$ cat config.mk
export PLATFORM = ihp-sg13g2
export DESIGN_NAME = arp_recv
export DESIGN_NICKNAME = d
export VERILOG_FILES = /design/src/rtl/arp_recv.sv
export SDC_FILE = /design/constraint.sdc
export NUM_CORES = 1
export LEC_CHECK = 0
export ABC_AREA = 1
export ABC_CLOCK_PERIOD_IN_PS = 2550
export BUFFER_PORTS_ARGS = -buffer_cell sg13g2_buf_2
export CORE_ASPECT_RATIO = 1.5
export CORE_MARGIN = 20
export CORE_UTILIZATION = 58
export CTS_CLUSTER_SIZE = 4
export DETAILED_ROUTE_END_ITERATION = 8
export PLACE_DENSITY = 0.91
export SLEW_MARGIN = 20
export SYNTH_ARGS = -nofsm -noshare
export SYNTH_HDL_FRONTEND = slang
export SYNTH_SLANG_ARGS = --single-unit
$ cat constraint.sdc
create_clock -name clk -period 2.55 [get_ports clk]
set_input_delay 0.6375 -clock clk [delete_from_list [all_inputs] [get_ports clk]]
set_output_delay 0.6375 -clock clk [all_outputs]
set_load 0.05 [all_outputs]
$ cat src/rtl/arp_recv.sv
// rtl/arp_recv.sv - Ethernet ARP frame receiver with MAC/IP filtering
//
// Purpose: parses a raw byte stream (preamble, SFD, Ethernet header, ARP
// payload, padding, FCS), keeps only ARP request/reply frames addressed to
// this station (unicast MAC or broadcast, TPA = own IP) and presents the
// parsed fields on a held output register until acknowledged.
//
// Ports:
//   clk, rst            clock, synchronous active-high reset
//   i_rx_data, i_rx_dv  received byte stream, one byte per clock while dv=1
//   i_local_mac/ip      own addresses used by the filters
//   o_valid, i_ack      output-hold handshake
//   o_operation         ARP OPER low bits (1 request, 2 reply)
//   o_src_mac           Ethernet source MAC
//   o_SHA/o_SPA         sender hardware / protocol address
//   o_THA/o_TPA         target hardware / protocol address
//   o_drop_cnt          saturating count of filtered or truncated frames
//   o_ovf_cnt           saturating count of good frames lost to a held output
module arp_recv (
   input  logic        clk,
   input  logic        rst,
   input  logic [7:0]  i_rx_data,
   input  logic        i_rx_dv,
   input  logic [47:0] i_local_mac,
   input  logic [31:0] i_local_ip,
   output logic        o_valid,
   input  logic        i_ack,
   output logic [1:0]  o_operation,
   output logic [47:0] o_src_mac,
   output logic [47:0] o_SHA,
   output logic [47:0] o_THA,
   output logic [31:0] o_SPA,
   output logic [31:0] o_TPA,
   output logic [7:0]  o_drop_cnt,
   output logic [7:0]  o_ovf_cnt
);

   localparam logic [3:0] S_IDLE       = 4'd0;
   localparam logic [3:0] S_PREAMBLE   = 4'd1;
   localparam logic [3:0] S_DST_MAC    = 4'd2;
   localparam logic [3:0] S_SRC_MAC    = 4'd3;
   localparam logic [3:0] S_ETHER_TYPE = 4'd4;
   localparam logic [3:0] S_ARP_HEADER = 4'd5;
   localparam logic [3:0] S_SHA        = 4'd6;
   localparam logic [3:0] S_SPA        = 4'd7;
   localparam logic [3:0] S_THA        = 4'd8;
   localparam logic [3:0] S_TPA        = 4'd9;
   localparam logic [3:0] S_WAIT_END   = 4'd10;
   localparam logic [3:0] S_DROP       = 4'd11;

   localparam logic [47:0] BCAST_MAC  = 48'hFFFF_FFFF_FFFF;
   localparam logic [15:0] ETYPE_ARP  = 16'h0806;
   localparam logic [63:0] HDR_REQ    = 64'h0001_0800_0604_0001;
   localparam logic [63:0] HDR_REPLY  = 64'h0001_0800_0604_0002;

   // Parser state
   logic [3:0]  state_q, state_d;
   logic [4:0]  cnt_q, cnt_d;

   // Field shift registers; only the bits needed later are kept. The
   // filter compare always uses {shift_q, current byte} on the last byte.
   logic [39:0] dst_q, dst_d;
   logic [47:0] src_q, src_d;
   logic [7:0]  etype_q, etype_d;
   logic [55:0] hdr_q, hdr_d;
   logic [47:0] sha_q, sha_d;
   logic [31:0] spa_q, spa_d;
   logic [47:0] tha_q, tha_d;
   logic [31:0] tpa_q, tpa_d;

   // Output holding registers
   logic        valid_q, valid_d;
   logic [1:0]  op_q, op_d;
   logic [47:0] out_src_q, out_src_d;
   logic [47:0] out_sha_q, out_sha_d;
   logic [31:0] out_spa_q, out_spa_d;
   logic [47:0] out_tha_q, out_tha_d;
   logic [31:0] out_tpa_q, out_tpa_d;
   logic [7:0]  drop_cnt_q, drop_cnt_d;
   logic [7:0]  ovf_cnt_q, ovf_cnt_d;

   logic        drop_evt;
   logic        done_evt;
   logic        load;
   logic [47:0] dst_full;
   logic [15:0] etype_full;
   logic [63:0] hdr_full;
   logic [31:0] tpa_full;

   assign dst_full   = {dst_q, i_rx_data};
   assign etype_full = {etype_q, i_rx_data};
   assign hdr_full   = {hdr_q, i_rx_data};
   assign tpa_full   = {tpa_q[23:0], i_rx_data};

   // Frame parser
   always_comb begin
      state_d  = state_q;
      cnt_d    = cnt_q;
      dst_d    = dst_q;
      src_d    = src_q;
      etype_d  = etype_q;
      hdr_d    = hdr_q;
      sha_d    = sha_q;
      spa_d    = spa_q;
      tha_d    = tha_q;
      tpa_d    = tpa_q;
      drop_evt = 1'b0;
      done_evt = 1'b0;

      case (state_q)
         S_IDLE: begin
            if (i_rx_dv) begin
               state_d = (i_rx_data == 8'h55) ? S_PREAMBLE : S_DROP;
            end
         end
         S_PREAMBLE: begin
            // cnt_q counts 0x55 bytes beyond the one seen in IDLE, so a
            // further 0x55 at cnt_q == 6 would be the eighth.
            if (!i_rx_dv) begin
               state_d  = S_IDLE;
               drop_evt = 1'b1;
            end else if (i_rx_data == 8'hD5) begin
               state_d = S_DST_MAC;
            end else if (i_rx_data == 8'h55 && cnt_q < 5'd6) begin
               cnt_d = cnt_q + 5'd1;
            end else begin
               state_d = S_DROP;
            end
         end
         S_DST_MAC: begin
            if (!i_rx_dv) begin
               state_d  = S_IDLE;
               drop_evt = 1'b1;
            end else begin
               dst_d = dst_full[39:0];
               cnt_d = cnt_q + 5'd1;
               if (cnt_q == 5'd5) begin
                  state_d = (dst_full == i_local_mac || dst_full == BCAST_MAC)
                            ? S_SRC_MAC : S_DROP;
               end
            end
         end
         S_SRC_MAC: begin
            if (!i_rx_dv) begin
               state_d  = S_IDLE;
               drop_evt = 1'b1;
            end else begin
               src_d = {src_q[39:0], i_rx_data};
               cnt_d = cnt_q + 5'd1;
               if (cnt_q == 5'd5) state_d = S_ETHER_TYPE;
            end
         end
         S_ETHER_TYPE: begin
            if (!i_rx_dv) begin
               state_d  = S_IDLE;
               drop_evt = 1'b1;
            end else begin
               etype_d = i_rx_data;
               cnt_d   = cnt_q + 5'd1;
               if (cnt_q == 5'd1) begin
                  state_d = (etype_full == ETYPE_ARP) ? S_ARP_HEADER : S_DROP;
               end
            end
         end
         S_ARP_HEADER: begin
            if (!i_rx_dv) begin
               state_d  = S_IDLE;
               drop_evt = 1'b1;
            end else begin
               hdr_d = hdr_full[55:0];
               cnt_d = cnt_q + 5'd1;
               if (cnt_q == 5'd7) begin
                  state_d = (hdr_full == HDR_REQ || hdr_full == HDR_REPLY)
                            ? S_SHA : S_DROP;
               end
            end
         end
         S_SHA: begin
            if (!i_rx_dv) begin
               state_d  = S_IDLE;
               drop_evt = 1'b1;
            end else begin
               sha_d = {sha_q[39:0], i_rx_data};
               cnt_d = cnt_q + 5'd1;
               if (cnt_q == 5'd5) state_d = S_SPA;
            end
         end
         S_SPA: begin
            if (!i_rx_dv) begin
               state_d  = S_IDLE;
               drop_evt = 1'b1;
            end else begin
               spa_d = {spa_q[23:0], i_rx_data};
               cnt_d = cnt_q + 5'd1;
               if (cnt_q == 5'd3) state_d = S_THA;
            end
         end
         S_THA: begin
            if (!i_rx_dv) begin
               state_d  = S_IDLE;
               drop_evt = 1'b1;
            end else begin
               tha_d = {tha_q[39:0], i_rx_data};
               cnt_d = cnt_q + 5'd1;
               if (cnt_q == 5'd5) state_d = S_TPA;
            end
         end
         S_TPA: begin
            if (!i_rx_dv) begin
               state_d  = S_IDLE;
               drop_evt = 1'b1;
            end else begin
               tpa_d = tpa_full;
               cnt_d = cnt_q + 5'd1;
               if (cnt_q == 5'd3) begin
                  state_d = (tpa_full == i_local_ip) ? S_WAIT_END : S_DROP;
               end
            end
         end
         S_WAIT_END: begin
            // Padding and FCS pass through unchecked.
            if (!i_rx_dv) begin
               state_d  = S_IDLE;
               done_evt = 1'b1;
            end
         end
         S_DROP: begin
            if (!i_rx_dv) state_d = S_IDLE;
         end
         default: begin
            state_d = S_IDLE;
         end
      endcase

      if (state_d == S_DROP && state_q != S_DROP) drop_evt = 1'b1;
      if (state_d != state_q) cnt_d = 5'd0;
   end

   // Output hold and statistics
   always_comb begin
      // A completed frame may replace the held one only when the held one is
      // free or being acknowledged in this very cycle.
      load       = done_evt && (!valid_q || i_ack);
      valid_d    = valid_q && !i_ack;
      op_d       = op_q;
      out_src_d  = out_src_q;
      out_sha_d  = out_sha_q;
      out_spa_d  = out_spa_q;
      out_tha_d  = out_tha_q;
      out_tpa_d  = out_tpa_q;
      drop_cnt_d = drop_cnt_q;
      ovf_cnt_d  = ovf_cnt_q;

      if (load) begin
         valid_d   = 1'b1;
         op_d      = hdr_q[1:0];
         out_src_d = src_q;
         out_sha_d = sha_q;
         out_spa_d = spa_q;
         out_tha_d = tha_q;
         out_tpa_d = tpa_q;
      end
      if (done_evt && !load && ovf_cnt_q != 8'hFF) ovf_cnt_d = ovf_cnt_q + 8'd1;
      if (drop_evt && drop_cnt_q != 8'hFF) drop_cnt_d = drop_cnt_q + 8'd1;
   end

   always_ff @(posedge clk) begin
      if (rst) begin
         state_q    <= S_IDLE;
         cnt_q      <= 5'd0;
         dst_q      <= '0;
         src_q      <= '0;
         etype_q    <= '0;
         hdr_q      <= '0;
         sha_q      <= '0;
         spa_q      <= '0;
         tha_q      <= '0;
         tpa_q      <= '0;
         valid_q    <= 1'b0;
         op_q       <= '0;
         out_src_q  <= '0;
         out_sha_q  <= '0;
         out_spa_q  <= '0;
         out_tha_q  <= '0;
         out_tpa_q  <= '0;
         drop_cnt_q <= '0;
         ovf_cnt_q  <= '0;
      end else begin
         state_q    <= state_d;
         cnt_q      <= cnt_d;
         dst_q      <= dst_d;
         src_q      <= src_d;
         etype_q    <= etype_d;
         hdr_q      <= hdr_d;
         sha_q      <= sha_d;
         spa_q      <= spa_d;
         tha_q      <= tha_d;
         tpa_q      <= tpa_d;
         valid_q    <= valid_d;
         op_q       <= op_d;
         out_src_q  <= out_src_d;
         out_sha_q  <= out_sha_d;
         out_spa_q  <= out_spa_d;
         out_tha_q  <= out_tha_d;
         out_tpa_q  <= out_tpa_d;
         drop_cnt_q <= drop_cnt_d;
         ovf_cnt_q  <= ovf_cnt_d;
      end
   end

   assign o_valid     = valid_q;
   assign o_operation = op_q;
   assign o_src_mac   = out_src_q;
   assign o_SHA       = out_sha_q;
   assign o_SPA       = out_spa_q;
   assign o_THA       = out_tha_q;
   assign o_TPA       = out_tpa_q;
   assign o_drop_cnt  = drop_cnt_q;
   assign o_ovf_cnt   = ovf_cnt_q;

endmodule

# After elaboration in Yosys (flattened, before gate mapping)
# Index checks and enable logic that the tools add are counted.
# W data, S select, Z words.
[classes]
n_addsub = 3
mul = 0
div = 0
magnitude_cmp = 1
n_eq_ne = 32
shift = 0
muxes = 37
n_bitwise = 0
n_reduce_logical = 28
[ops]
columns = ["operator", "n"]
rows = [
  ["$eq A64 B49 Y1 const B", 2],
  ["$mux W4", 25],
  ["$eq A48 B48 Y1", 1],
  ["$eq A48 B48 Y1 const B", 1],
  ["$pmux W4 S11", 1],
  ["$eq A32 B32 Y1", 1],
  ["$eq A4 B4 Y1 const B", 5],
  ["$mux W5", 4],
  ["$add A8 B1 Y8 const B", 2],
  ["$eq A16 B12 Y1 const B", 1],
  ["$eq A4 B3 Y1 const B", 4],
  ["$ne A8 B8 Y1 const B", 2],
  ["$reduce_and A2 Y1", 8],
  ["$eq A5 B3 Y1 const B", 2],
  ["$pmux W5 S2", 1],
  ["$reduce_or A9 Y1", 1],
  ["$eq A4 B2 Y1 const B", 2],
  ["$eq A8 B7 Y1 const B", 1],
  ["$eq A8 B8 Y1 const B", 1],
  ["$reduce_or A8 Y1", 1],
  ["$logic_and A1 B1 Y1", 7],
  ["$mux W1", 6],
  ["$ne A2 B2 Y1 const B", 3],
  ["$add A5 B1 Y5 const B", 1],
  ["other kinds (13)", 18],
]
[word_totals]
regBits = 548
latchBits = 0
mem_bits_rw = 0
rom_bits = 0
in_bits = 92
output_inout_bits = 227
word_cells = 120
memories = 0

# Depth between registers and ports, before layout
# Gate-level depths: netlist of run 1.
[logic_depth]
depth_word = 10
ltp_mapped = 20
ltp_nobuf = 18

# Worst setup path before layout of run 1
# OpenSTA, ideal clock, no wires.
[synth_path]
path_kind = "input port to flip-flop"
from = "input i_rx_data[5]"
to = "register drop_cnt_q[5], in the netlist o_drop_cnt[5]"
setup_ns = 0.118
arrival_ns = 1.777
required_time_ns = 2.432
slack_ns = 0.655
stages = 16
path_buffers = 3
path_cell_list = "buf_8 > buf_16 > inv_4 > nand4_1 > nand3b_1 > a21oi_2 > nand3_1 > nor2b_2 > nand3_1 > nand2_2 > nand2_2 > buf_8 > nand2_2 > inv_4 > nor2_2 > nor2_2"
[synth_between]
elab_chain_len = 10
word_cells_on_any_way = 33
classes_between = "eq/ne: 9; mux: 19; reduce/logical: 5"
[synth_rtl]
columns = ["item", "line", "rtl"]
rows = [
  ["start, declared", "22", "input logic [7:0] i_rx_data,"],
  ["$eq A64 B49 Y1, or another cell as far along", "173", "state_d = (hdr_full == HDR_REQ || hdr_full == HDR_REPLY)"],
  ["$logic_or A1 B1 Y1, or another cell as far along", "173", ""],
  ["$mux W4 (on tied branches)", "174, 124, 139", ""],
  ["$mux W4 (on tied branches)", "172, 122, 137", ""],
  ["$mux W4 (on tied branches)", "166, 119, 131", ""],
  ["$pmux W4 S11 (*)", "110", "case (state_q)"],
  ["$eq A4 B4 Y1 (*)", "235", "if (state_d == S_DROP && state_q != S_DROP) drop_evt = 1'b1;"],
  ["$logic_and A1 B1 Y1 (*)", "235", ""],
  ["$mux W1 (*)", "235", ""],
  ["$logic_and A1 B1 Y1 (*)", "264", "if (drop_evt && drop_cnt_q != 8'hFF) drop_cnt_d = drop_cnt_q + 8'd1;"],
  ["end signal, assigned", "306", "drop_cnt_q <= drop_cnt_d;"],
  ["end, declared", "79", "logic [7:0] drop_cnt_q, drop_cnt_d;"],
]
# Mark *: on every way between the ends. The rest lies on a longest branch, timed or not.
# A chain may end at the register's enable or synchronous reset.

# Worst setup path after layout of run 1
[layout_path]
from = "input i_rx_data[3]"
to = "register drop_cnt_q[3], in the netlist o_drop_cnt[3]"
# The elaborated chain is that of the path after synthesis.

==> results.cfg, run 1 <==
[sta]
hold-worst-slack_ns = 0.280
tightestPinTransition_ns = 0.340
setup_ws_ns = 0.572
drv_slew = 0
post-route-period-util = 0.776
max_freq_mhz = 506
finalHoldViolCount = 0
drv_fanout = 1
grt_setup_unrepaired = false
relSlewSlack = 0.864
setup_tns_ns = 0
fin_skew_ns = 0.0186
final-setup-viol-count = 0
min_period_ns = 1.98

[yosys]
yosysTopAreaCell = dfrbpq_1
yosysWarnings = 1
syn_area_um2 = 45300
synth_seq_area_share = 0.592
syn_inst = 2742
synth_seq_cells = 548
yosysTopAreaCellShare = 0.592
netlist_top_cells_area = dfrbpq_1, a21oi_1, o21ai_1, inv_1, buf_1
avgSynthCellArea_um2 = 16.5
synth_cell_types = 35

[status]
run_status = complete, but fails checks
violations = max-fanout violations

[critical_path]
worstSetupPathType = primary input to register
cp.arrival_ns = 2.25
worstPathRequired_ns = 2.82
rr_startpoint = state_q[3]
crit_path_end_kind = register
startpoint_type = primary input
path_max_fanout = 8
crit_start = i_rx_data[3]
regToRegSetupSlack_ns = 0.66
r2r_cells = 12

[global_route]
grt_pass1_wl_um = 176000
grt_overflow_total = 0
antenna_found_initial = 0
grt_pass1_vias = 22500
grt_use_metal3 = 0.190
gr-usage-metal4 = 0.0219
grt_max_degree = 17
use_metal2 = 0.406
track_usage = 0.148
gr-max-usage-layer = Metal2

[floorplanning]
core_um2 = 76700
initial_utilization = 0.591
io_pins = 319
nWellTaps = 0
dieArea_um2 = 103000
fp.dieH_um = 382
die_w_um = 268
rows = 89

[routing]
dr_total_vias = 24100
wl_per_cell_um = 30.9
finalWirelength_um = 119000
antenna_left = 0
drc_errors = 0
vias_per_cell = 6.25
drt-pass1-iter-count = 5
drt_iter0_markers = 2087

[clock_tree]
htree_levels = 5
cts.path.max_buffers = 4
cts_setup_buffers = 0
cts-hold-fix-buffers = 0
numCtsBuffers = 186
cts_tree = built
clkLatencyLatePin_ns = 0.39
post_cts_resized = 0
cts_root_buf = buf_16
cts_sinks = 548
clkTransAtPathRegs_ns = 0.02

[worst_hold_path]
hp-start = o_src_mac[24]
hold_depth = 2
min_path_type = register to register

[finish]
area_growth_pct = 34.9
drive_gt1_frac = 0.154
fillCellCount = 2426
final_util = 0.798
layout_common_cells = dfrbpq_1, tiehi, a21oi_1, o21ai_1, inv_1
fin_area_um2 = 61200
nNetsFinal = 3946
antennaDiodeCount = 0

[place]
dp_slack_ns = 0.280
place_hpwl_um = 74900
place_congestion = 0.567
place_area_um2 = 52300
io_buffers = 318

[power_and_ir_drop]
peakVddDrop_mv = 13.4
p_per_area_nw_per_um2 = 469
leakagePower_nw = 1580

[flow_run]
cap_violations = 0
-- kinds of logic (layout without fill, tap and decap cells) --
family,Yosys count,count (layout),share of synthesized area
AO/OA/AOI/OAI,1072,1072,0.215
XOR/XNOR,84,84,0.0269
buffers and inverters,749,1321,0.109
flip-flops,548,548,0.592
other,1,548,0.000160
AND/OR/NAND/NOR,288,288,0.0565
-- sequential cells by signal, indices dropped and copies added (netlist names), 40 cells and up --
signal / cells
hdr_q: 56
dst_q: 40
src_q: 48
tha_q: 48
o_src_mac: 48
sha_q: 48
o_SHA: 48
o_THA: 48
-- path summary, 6_finish.rpt --
kind	to
setup / recovery	o_drop_cnt[3]
hold / removal	o_src_mac[24]
setup reg to reg	tpa_q[29]
hold reg to reg	o_src_mac[24]
-- cells in the mapped netlist, drive strengths merged --
cell type and number:
nor4 8, nand4 24, nor2b 11, o21ai 527
nor2 84, a22oi 1, nand2 87, a21oi 542
nor3 28, xnor2 45, inv 519, buf 230
and2 6, nand2b 13, tiehi 1, nand3 26
nand3b 1, xor2 39, a21o 2, dfrbpq 548
-- stage by stage --
step	power, mW	cells
6_report	28.7	3861
2_1_floorplan	13.2	3289
3_5_place_dp	13.6	3666
3_3_place_gp	13.5	3666
4_1_cts	28.6	3861
5_1_grt	29.2	3861
-- per-layer routing --
layer,wire length (µm),up-vias
Metal2,62000,11300
Metal3,44000,1741
Metal4,13200,26
Metal1,-,11100
Metal5,89,-
-- critical path, stage by stage --
cell and delay (ns):
buf_2 0.16, buf_4 0.17, nand4_1 0.12, nor3_1 0.17, nand4_1 0.16, nand2_1 0.10, nand2_1 0.06, nand2_1 0.06
nand3_1 0.14, nand2_2 0.06, nand2_2 0.12, buf_1 0.13, a21oi_1 0.08, and2_1 0.09
-- layout make-up --
type,count,area [µm²],area share
Multi-Input combinational cell,1444,13500,0.221
Inverter,519,2910,0.0475
Timing Repair Buffer,607,5070,0.0829
Tie cell,548,3980,0.0650
Sequential cell,548,26800,0.439
Clock buffer,195,8850,0.145
-- power breakdown --
part / total (mW) / internal (mW) / switching, mW
combinational: 1.39 / 0.396 / 0.992
sequential: 12.3 / 12.1 / 0.182
clock: 15.0 / 11.1 / 3.95
Note: power is estimated with default switching activity, not from simulation.
==> run 2, diff against run 1 <==
Settings changed: ABC_CLOCK_PERIOD_IN_PS 2550 to 1700, CORE_UTILIZATION 58 to 52, PLACE_DENSITY 0.91 to 0.87.
Clock period 2.55 ns to 1.7 ns, I/O delays scaled along.
==> run 2 against run 1 <==
Effect of this change: the flow still finishes with violations (max-fanout violations); critical path depth stayed put; non-clock buffer count is 118 higher; setup slack worse by 0.56 ns; register-to-register slack worse by 0.65 ns; final cell count is 3.1% higher; clock power is 50% higher; power is 50% higher; via count is 0.87% lower; clock skew is 0.00073 ns higher; largest cell class unchanged; global-route usage is 1.5 points lower; critical path type is now register to register; routed wire length is 1.5% lower.
==> results.cfg, run 2 (synthesis results as in run 1) <==
[finish]
nNetsFinal = 4064
fillCellCount = 3206
antennaDiodeCount = 0
multi_input_area_um2 = 13700
max_flop_register = hdr_q
area_growth_pct = 38.2
regArea_um2 = 26900
mostFrequentLayoutCell = tiehi
drive_gt1_frac = 0.182
fin_area_um2 = 62700
layout_common_cells = tiehi, a21oi_1, o21ai_1, dfrbpq_1, inv_1
largest_register_ffs = 56

[critical_path]
r2r_cells = 14
startpoint_type = register
path_max_fanout = 8
cp_common_cell = nand2_2
cpLargestDelayFamily = simple AND/OR/NAND/NOR gates
worstPathRequired_ns = 1.96
worstSetupPathType = register to register
cp_slowest_stage_delay_ns = 0.20
crit_chain = inv_1 > nand4_1 > nor2_2 > nand2_2 > nor2_1 > nand3_1 > nand2_1 > nor2b_2 > nand3_1 > nand2_2 > nand2_2 > nand2_2 > nand2_2 > a21oi_2
path_buf_inv = 1
cp_slowest_cell = nand4_1
crit_path_end_kind = register
cp.arrival_ns = 1.95
path_depth = 14

[routing]
wl_per_cell_um = 29.5
drc_errors = 0
drt-pass1-iter-count = 5
drt_iter0_markers = 1917
dr_total_vias = 23900
vias_per_cell = 6.01
antenna_left = 0
finalWirelength_um = 118000

[clock_tree]
clkTransAtPathRegs_ns = 0.02
cts_root_buf = buf_16
cts-hold-fix-buffers = 0
clkLatencyLatePin_ns = 0.39
htree_levels = 5
cts_sinks = 548
cts.path.max_buffers = 4
cts_tree = built
numCtsBuffers = 186

[global_route]
antenna_found_initial = 0
grt_pass1_vias = 22600
grt_overflow_total = 0
track_usage = 0.133
grt_pass1_wl_um = 174000
grt_max_degree = 17

[power_and_ir_drop]
leakagePower_nw = 2030
peakVddDrop_mv = 10.7
finalPower_mw = 43.1
p_per_area_nw_per_um2 = 688

[place]
io_buffers = 318
place_congestion = 0.572
dp_slack_ns = -0.416
place_area_um2 = 53500
place_hpwl_um = 75900

[sta]
grt_setup_unrepaired = true
min_period_ns = 1.69
tightestPinTransition_ns = 0.360
drv_slew = 0
drv_fanout = 1
setup_ws_ns = 0.0111
fin_skew_ns = 0.0194
relSlewSlack = 0.856
final-setup-viol-count = 0
post-route-period-util = 0.993
max_freq_mhz = 592
finalHoldViolCount = 0

[worst_hold_path]
hold_depth = 2
min_path_type = register to register

[floorplanning]
rows = 94
die_w_um = 281
nWellTaps = 0
initial_utilization = 0.531
fp.dieH_um = 402
core_um2 = 85400
dieArea_um2 = 113000
io_pins = 319

[flow_run]
cap_violations = 0

[status]
violations = max-fanout violations
run_status = complete, but fails checks
## run 2: cell types whose count changed in the layout (fill, tap and decap cells not counted), sizes merged
cell,change
buf,+118
## run 2: where the power goes
group          switching [mW]  internal (mW)  total (mW)
sequential              0.269           18.1        18.4
clock                    5.85           16.6        22.5
combinational            1.52          0.696        2.22
total                    7.64           35.4        43.1
## run 2: routing by layer
| metal | part of all wire | wire length, µm | global-route usage | vias up |
|---|---|---|---|---|
| Metal5 | 0.00072 | 85 | 0 | - |
| Metal4 | 0.090 | 10600 | 0.0138 | 13 |
| Metal3 | 0.37 | 43000 | 0.171 | 1411 |
| Metal2 | 0.54 | 63900 | 0.374 | 11200 |
| Metal1 | - | - | - | 11300 |
## run 2: per-stage QoR
stage	instances	utilization	hold slack (ns)	TNS (ns)
floorplan	3289	-	0.266	0
global placement	3767	0.626	0.273	-4.42
detailed placement	3769	0.626	0.277	-5.04
CTS	3964	0.730	0.254	0
global route	3979	0.733	0.232	-0.650
finish	3979	0.733	0.283	0
## run 2: tightest hold or removal path, delay by kind of cell (launching register included)
family | cells | cell delay (ns)
flops | 1 | 0.17
compound gates | 1 | 0.05
buf+inv | 1 | 0.03
## run 2: what timing repair did
action                                  4_1_cts  5_1_grt
resized for setup                             2       65
pin swaps                                     0       25
endpoints found under the setup margin        2       39
setup buffers                                 0       16
## run 2: final timing paths
check / from / slack [ns] / endpoint
max: hdr_q[11] / 0.01 / o_drop_cnt[6]
min: o_SHA[33] / 0.28 / o_SHA[33]
max reg2reg: hdr_q[11] / 0.01 / o_drop_cnt[6]
min reg2reg: o_SHA[33] / 0.28 / o_SHA[33]
## run 2: layout make-up
cell class / count / share of cell area
repair buffers: 725 / 0.101
inverters: 519 / 0.0464
flip-flops and latches: 548 / 0.429
multi-input cells: 1444 / 0.218
tie cells: 548 / 0.0635
clock buffers: 195 / 0.141
==> run 3, diff against run 2 <==
Settings changed: PLACE_DENSITY 0.87 to 0.82.
==> run 3 against run 2 <==
Effect of this change: the flow still finishes with violations (max-fanout violations); combinational power down 3%; die area unchanged; largest power group unchanged; final area decreased by 0.30%; routed wire length fell by 6.2%; non-clock buffer count is 1 higher; sequential power hardly changed.
==> results.cfg, run 3 (synthesis results as in run 1) <==
[critical_path]
cp.arrival_ns = 1.92
crit_path_end_kind = register
reg2reg_to = o_drop_cnt[6]
path_max_fanout = 3
regToRegSetupSlack_ns = 0.04
worstSetupPathType = register to register
startpoint_type = register
r2r_cells = 16
worstPathRequired_ns = 1.95
rr_startpoint = dst_q[5]

[finish]
stdcell_count = 3980
mostFrequentLayoutCell = tiehi
area_growth_pct = 37.8
fillCellCount = 3364
regArea_um2 = 26900
antennaDiodeCount = 0
drive_gt1_frac = 0.175
fin_area_um2 = 62500
largest_register_ffs = 56
multi_input_area_um2 = 13600
max_flop_register = hdr_q
nNetsFinal = 4065
layout_common_cells = tiehi, a21oi_1, o21ai_1, dfrbpq_1, inv_1

[power_and_ir_drop]
switching_power_mw = 7.51
peakVddDrop_mv = 11.3
seqPwrFrac = 0.428
p_int_mw = 35.4
swShare = 0.175
leakagePower_nw = 2000
p_per_area_nw_per_um2 = 687
combPwrFrac = 0.050
clkPwrFrac = 0.522

[routing]
wl_metal4_um = 7420
finalWirelength_um = 110000
drc_errors = 0
antenna_left = 0
dr_total_vias = 22900
dr_wl_metal3_um = 41800
drt_iter0_markers = 1831
wl_metal2_um = 61000
vias_per_cell = 5.76
drt-pass1-iter-count = 5
wl_per_cell_um = 27.7

[sta]
drv_fanout = 1
finalHoldViolCount = 0
max_freq_mhz = 602
min_period_ns = 1.66
tightestPinTransition_ns = 0.262
relSlewSlack = 0.896
drv_slew = 0
post-route-period-util = 0.978
final-setup-viol-count = 0
grt_setup_unrepaired = true
fin_skew_ns = 0.0231

[floorplanning]
rows = 94
io_pins = 319
nWellTaps = 0
die_w_um = 281
fp.dieH_um = 402
dieArea_um2 = 113000
initial_utilization = 0.531
core_um2 = 85400

[worst_hold_path]
hold_depth = 2
hp-start = o_SHA[22]
worstHoldEndpoint = o_SHA[22]
min_path_type = register to register

[place]
io_buffers = 318
place_hpwl_um = 74800
place_congestion = 0.569
place_area_um2 = 53400
place_inst = 3774

[clock_tree]
numCtsBuffers = 186
cts.path.max_buffers = 4
cts_tree = built
cts-hold-fix-buffers = 0
cts_root_buf = buf_16
clkLatencyLatePin_ns = 0.39
clkTransAtPathRegs_ns = 0.02
cts_sinks = 548
htree_levels = 5

[global_route]
grt_pass1_wl_um = 165000
antenna_found_initial = 0
grt_use_metal3 = 0.168
gr-max-usage-layer = Metal2
use_metal2 = 0.349
grt_max_degree = 17
gr-usage-metal4 = 0.00652
grt_overflow_total = 0
grt_pass1_vias = 21900
track_usage = 0.125

[flow_run]
cap_violations = 0

[status]
run_status = complete, but fails checks
violations = max-fanout violations
[run 3: changes by cell type in the layout (fill, tap and decap cells not counted), sizes merged]
| cell | delta |
|---|---|
| buf | +1 |
[run 3: layout make-up]
class                   count  share of cell area
flip-flops and latches    548               0.430
multi-input cells        1444               0.218
clock buffers             195               0.142
repair buffers            726              0.0999
tie cells                 548              0.0637
inverters                 519              0.0466
[run 3: metal layers]
| metal | share of wire | vias to the layer above |
|---|---|---|
| Metal5 | 0.00067 | - |
| Metal4 | 0.067 | 11 |
| Metal3 | 0.38 | 1062 |
| Metal2 | 0.55 | 10600 |
| Metal1 | - | 11300 |
[run 3: worst max-delay path by stage]
| stage | startpoint | to | slack [ns] | cells past startpoint |
|---|---|---|---|---|
| after floorplan | i_rx_data[5] | o_drop_cnt[5] | 0.02 | 16 |
| after global placement | i_rx_data[7] | o_drop_cnt[3] | -0.38 | 18 |
| after detailed placement | i_rx_data[7] | o_drop_cnt[2] | -0.37 | 18 |
| after CTS | dst_q[9] | o_drop_cnt[2] | 0.001 | 17 |
| after global routing | dst_q[5] | o_drop_cnt[6] | -0.07 | 16 |
| final | dst_q[5] | o_drop_cnt[6] | 0.04 | 16 |
[run 3: stage by stage]
step                       util  hold WS (ns)  TNS (ns)  power [mW]  worst slack [ns]
after floorplan               -         0.266         0        19.8            0.0172
after global placement    0.625         0.274     -4.17        20.4            -0.377
after detailed placement  0.625         0.278     -4.59        20.5            -0.369
after CTS                 0.729         0.240         0        42.9           0.00149
after global routing      0.731         0.252    -0.477        43.8           -0.0658
final                     0.731         0.281         0        42.9            0.0375
[run 3: power groups by stage]
stage / registers (mW) / clock network [mW] / logic, mW
6_report: 18.4 / 22.4 / 2.15
5_1_grt: 18.4 / 23.1 / 2.36
4_1_cts: 18.4 / 22.4 / 2.06
3_5_place_dp: 18.5 / 0 / 2.00
3_3_place_gp: 18.5 / 0 / 1.96
2_1_floorplan: 18.7 / 0 / 1.14
[run 3: what timing repair did]
action	in CTS	in global routing
hold endpoints to repair	0	0
resized for setup	0	45
endpoints found under the setup margin	0	24
setup buffers	0	13
[run 3: worst max-delay path: stages, from the launching register on]
cell,delay [ns]
dfrbpq_1,0.22
buf_1,0.11
inv_1,0.07
nor3_2,0.10
nand2_1,0.08
nor3_1,0.10
nand4_1,0.12
nand2_1,0.07
nand2_1,0.06
nand2_1,0.08
nand3_1,0.14
nand2_2,0.05
nand2_2,0.07
buf_1,0.09
nand2_2,0.07
nand2_2,0.06
a21oi_2,0.05
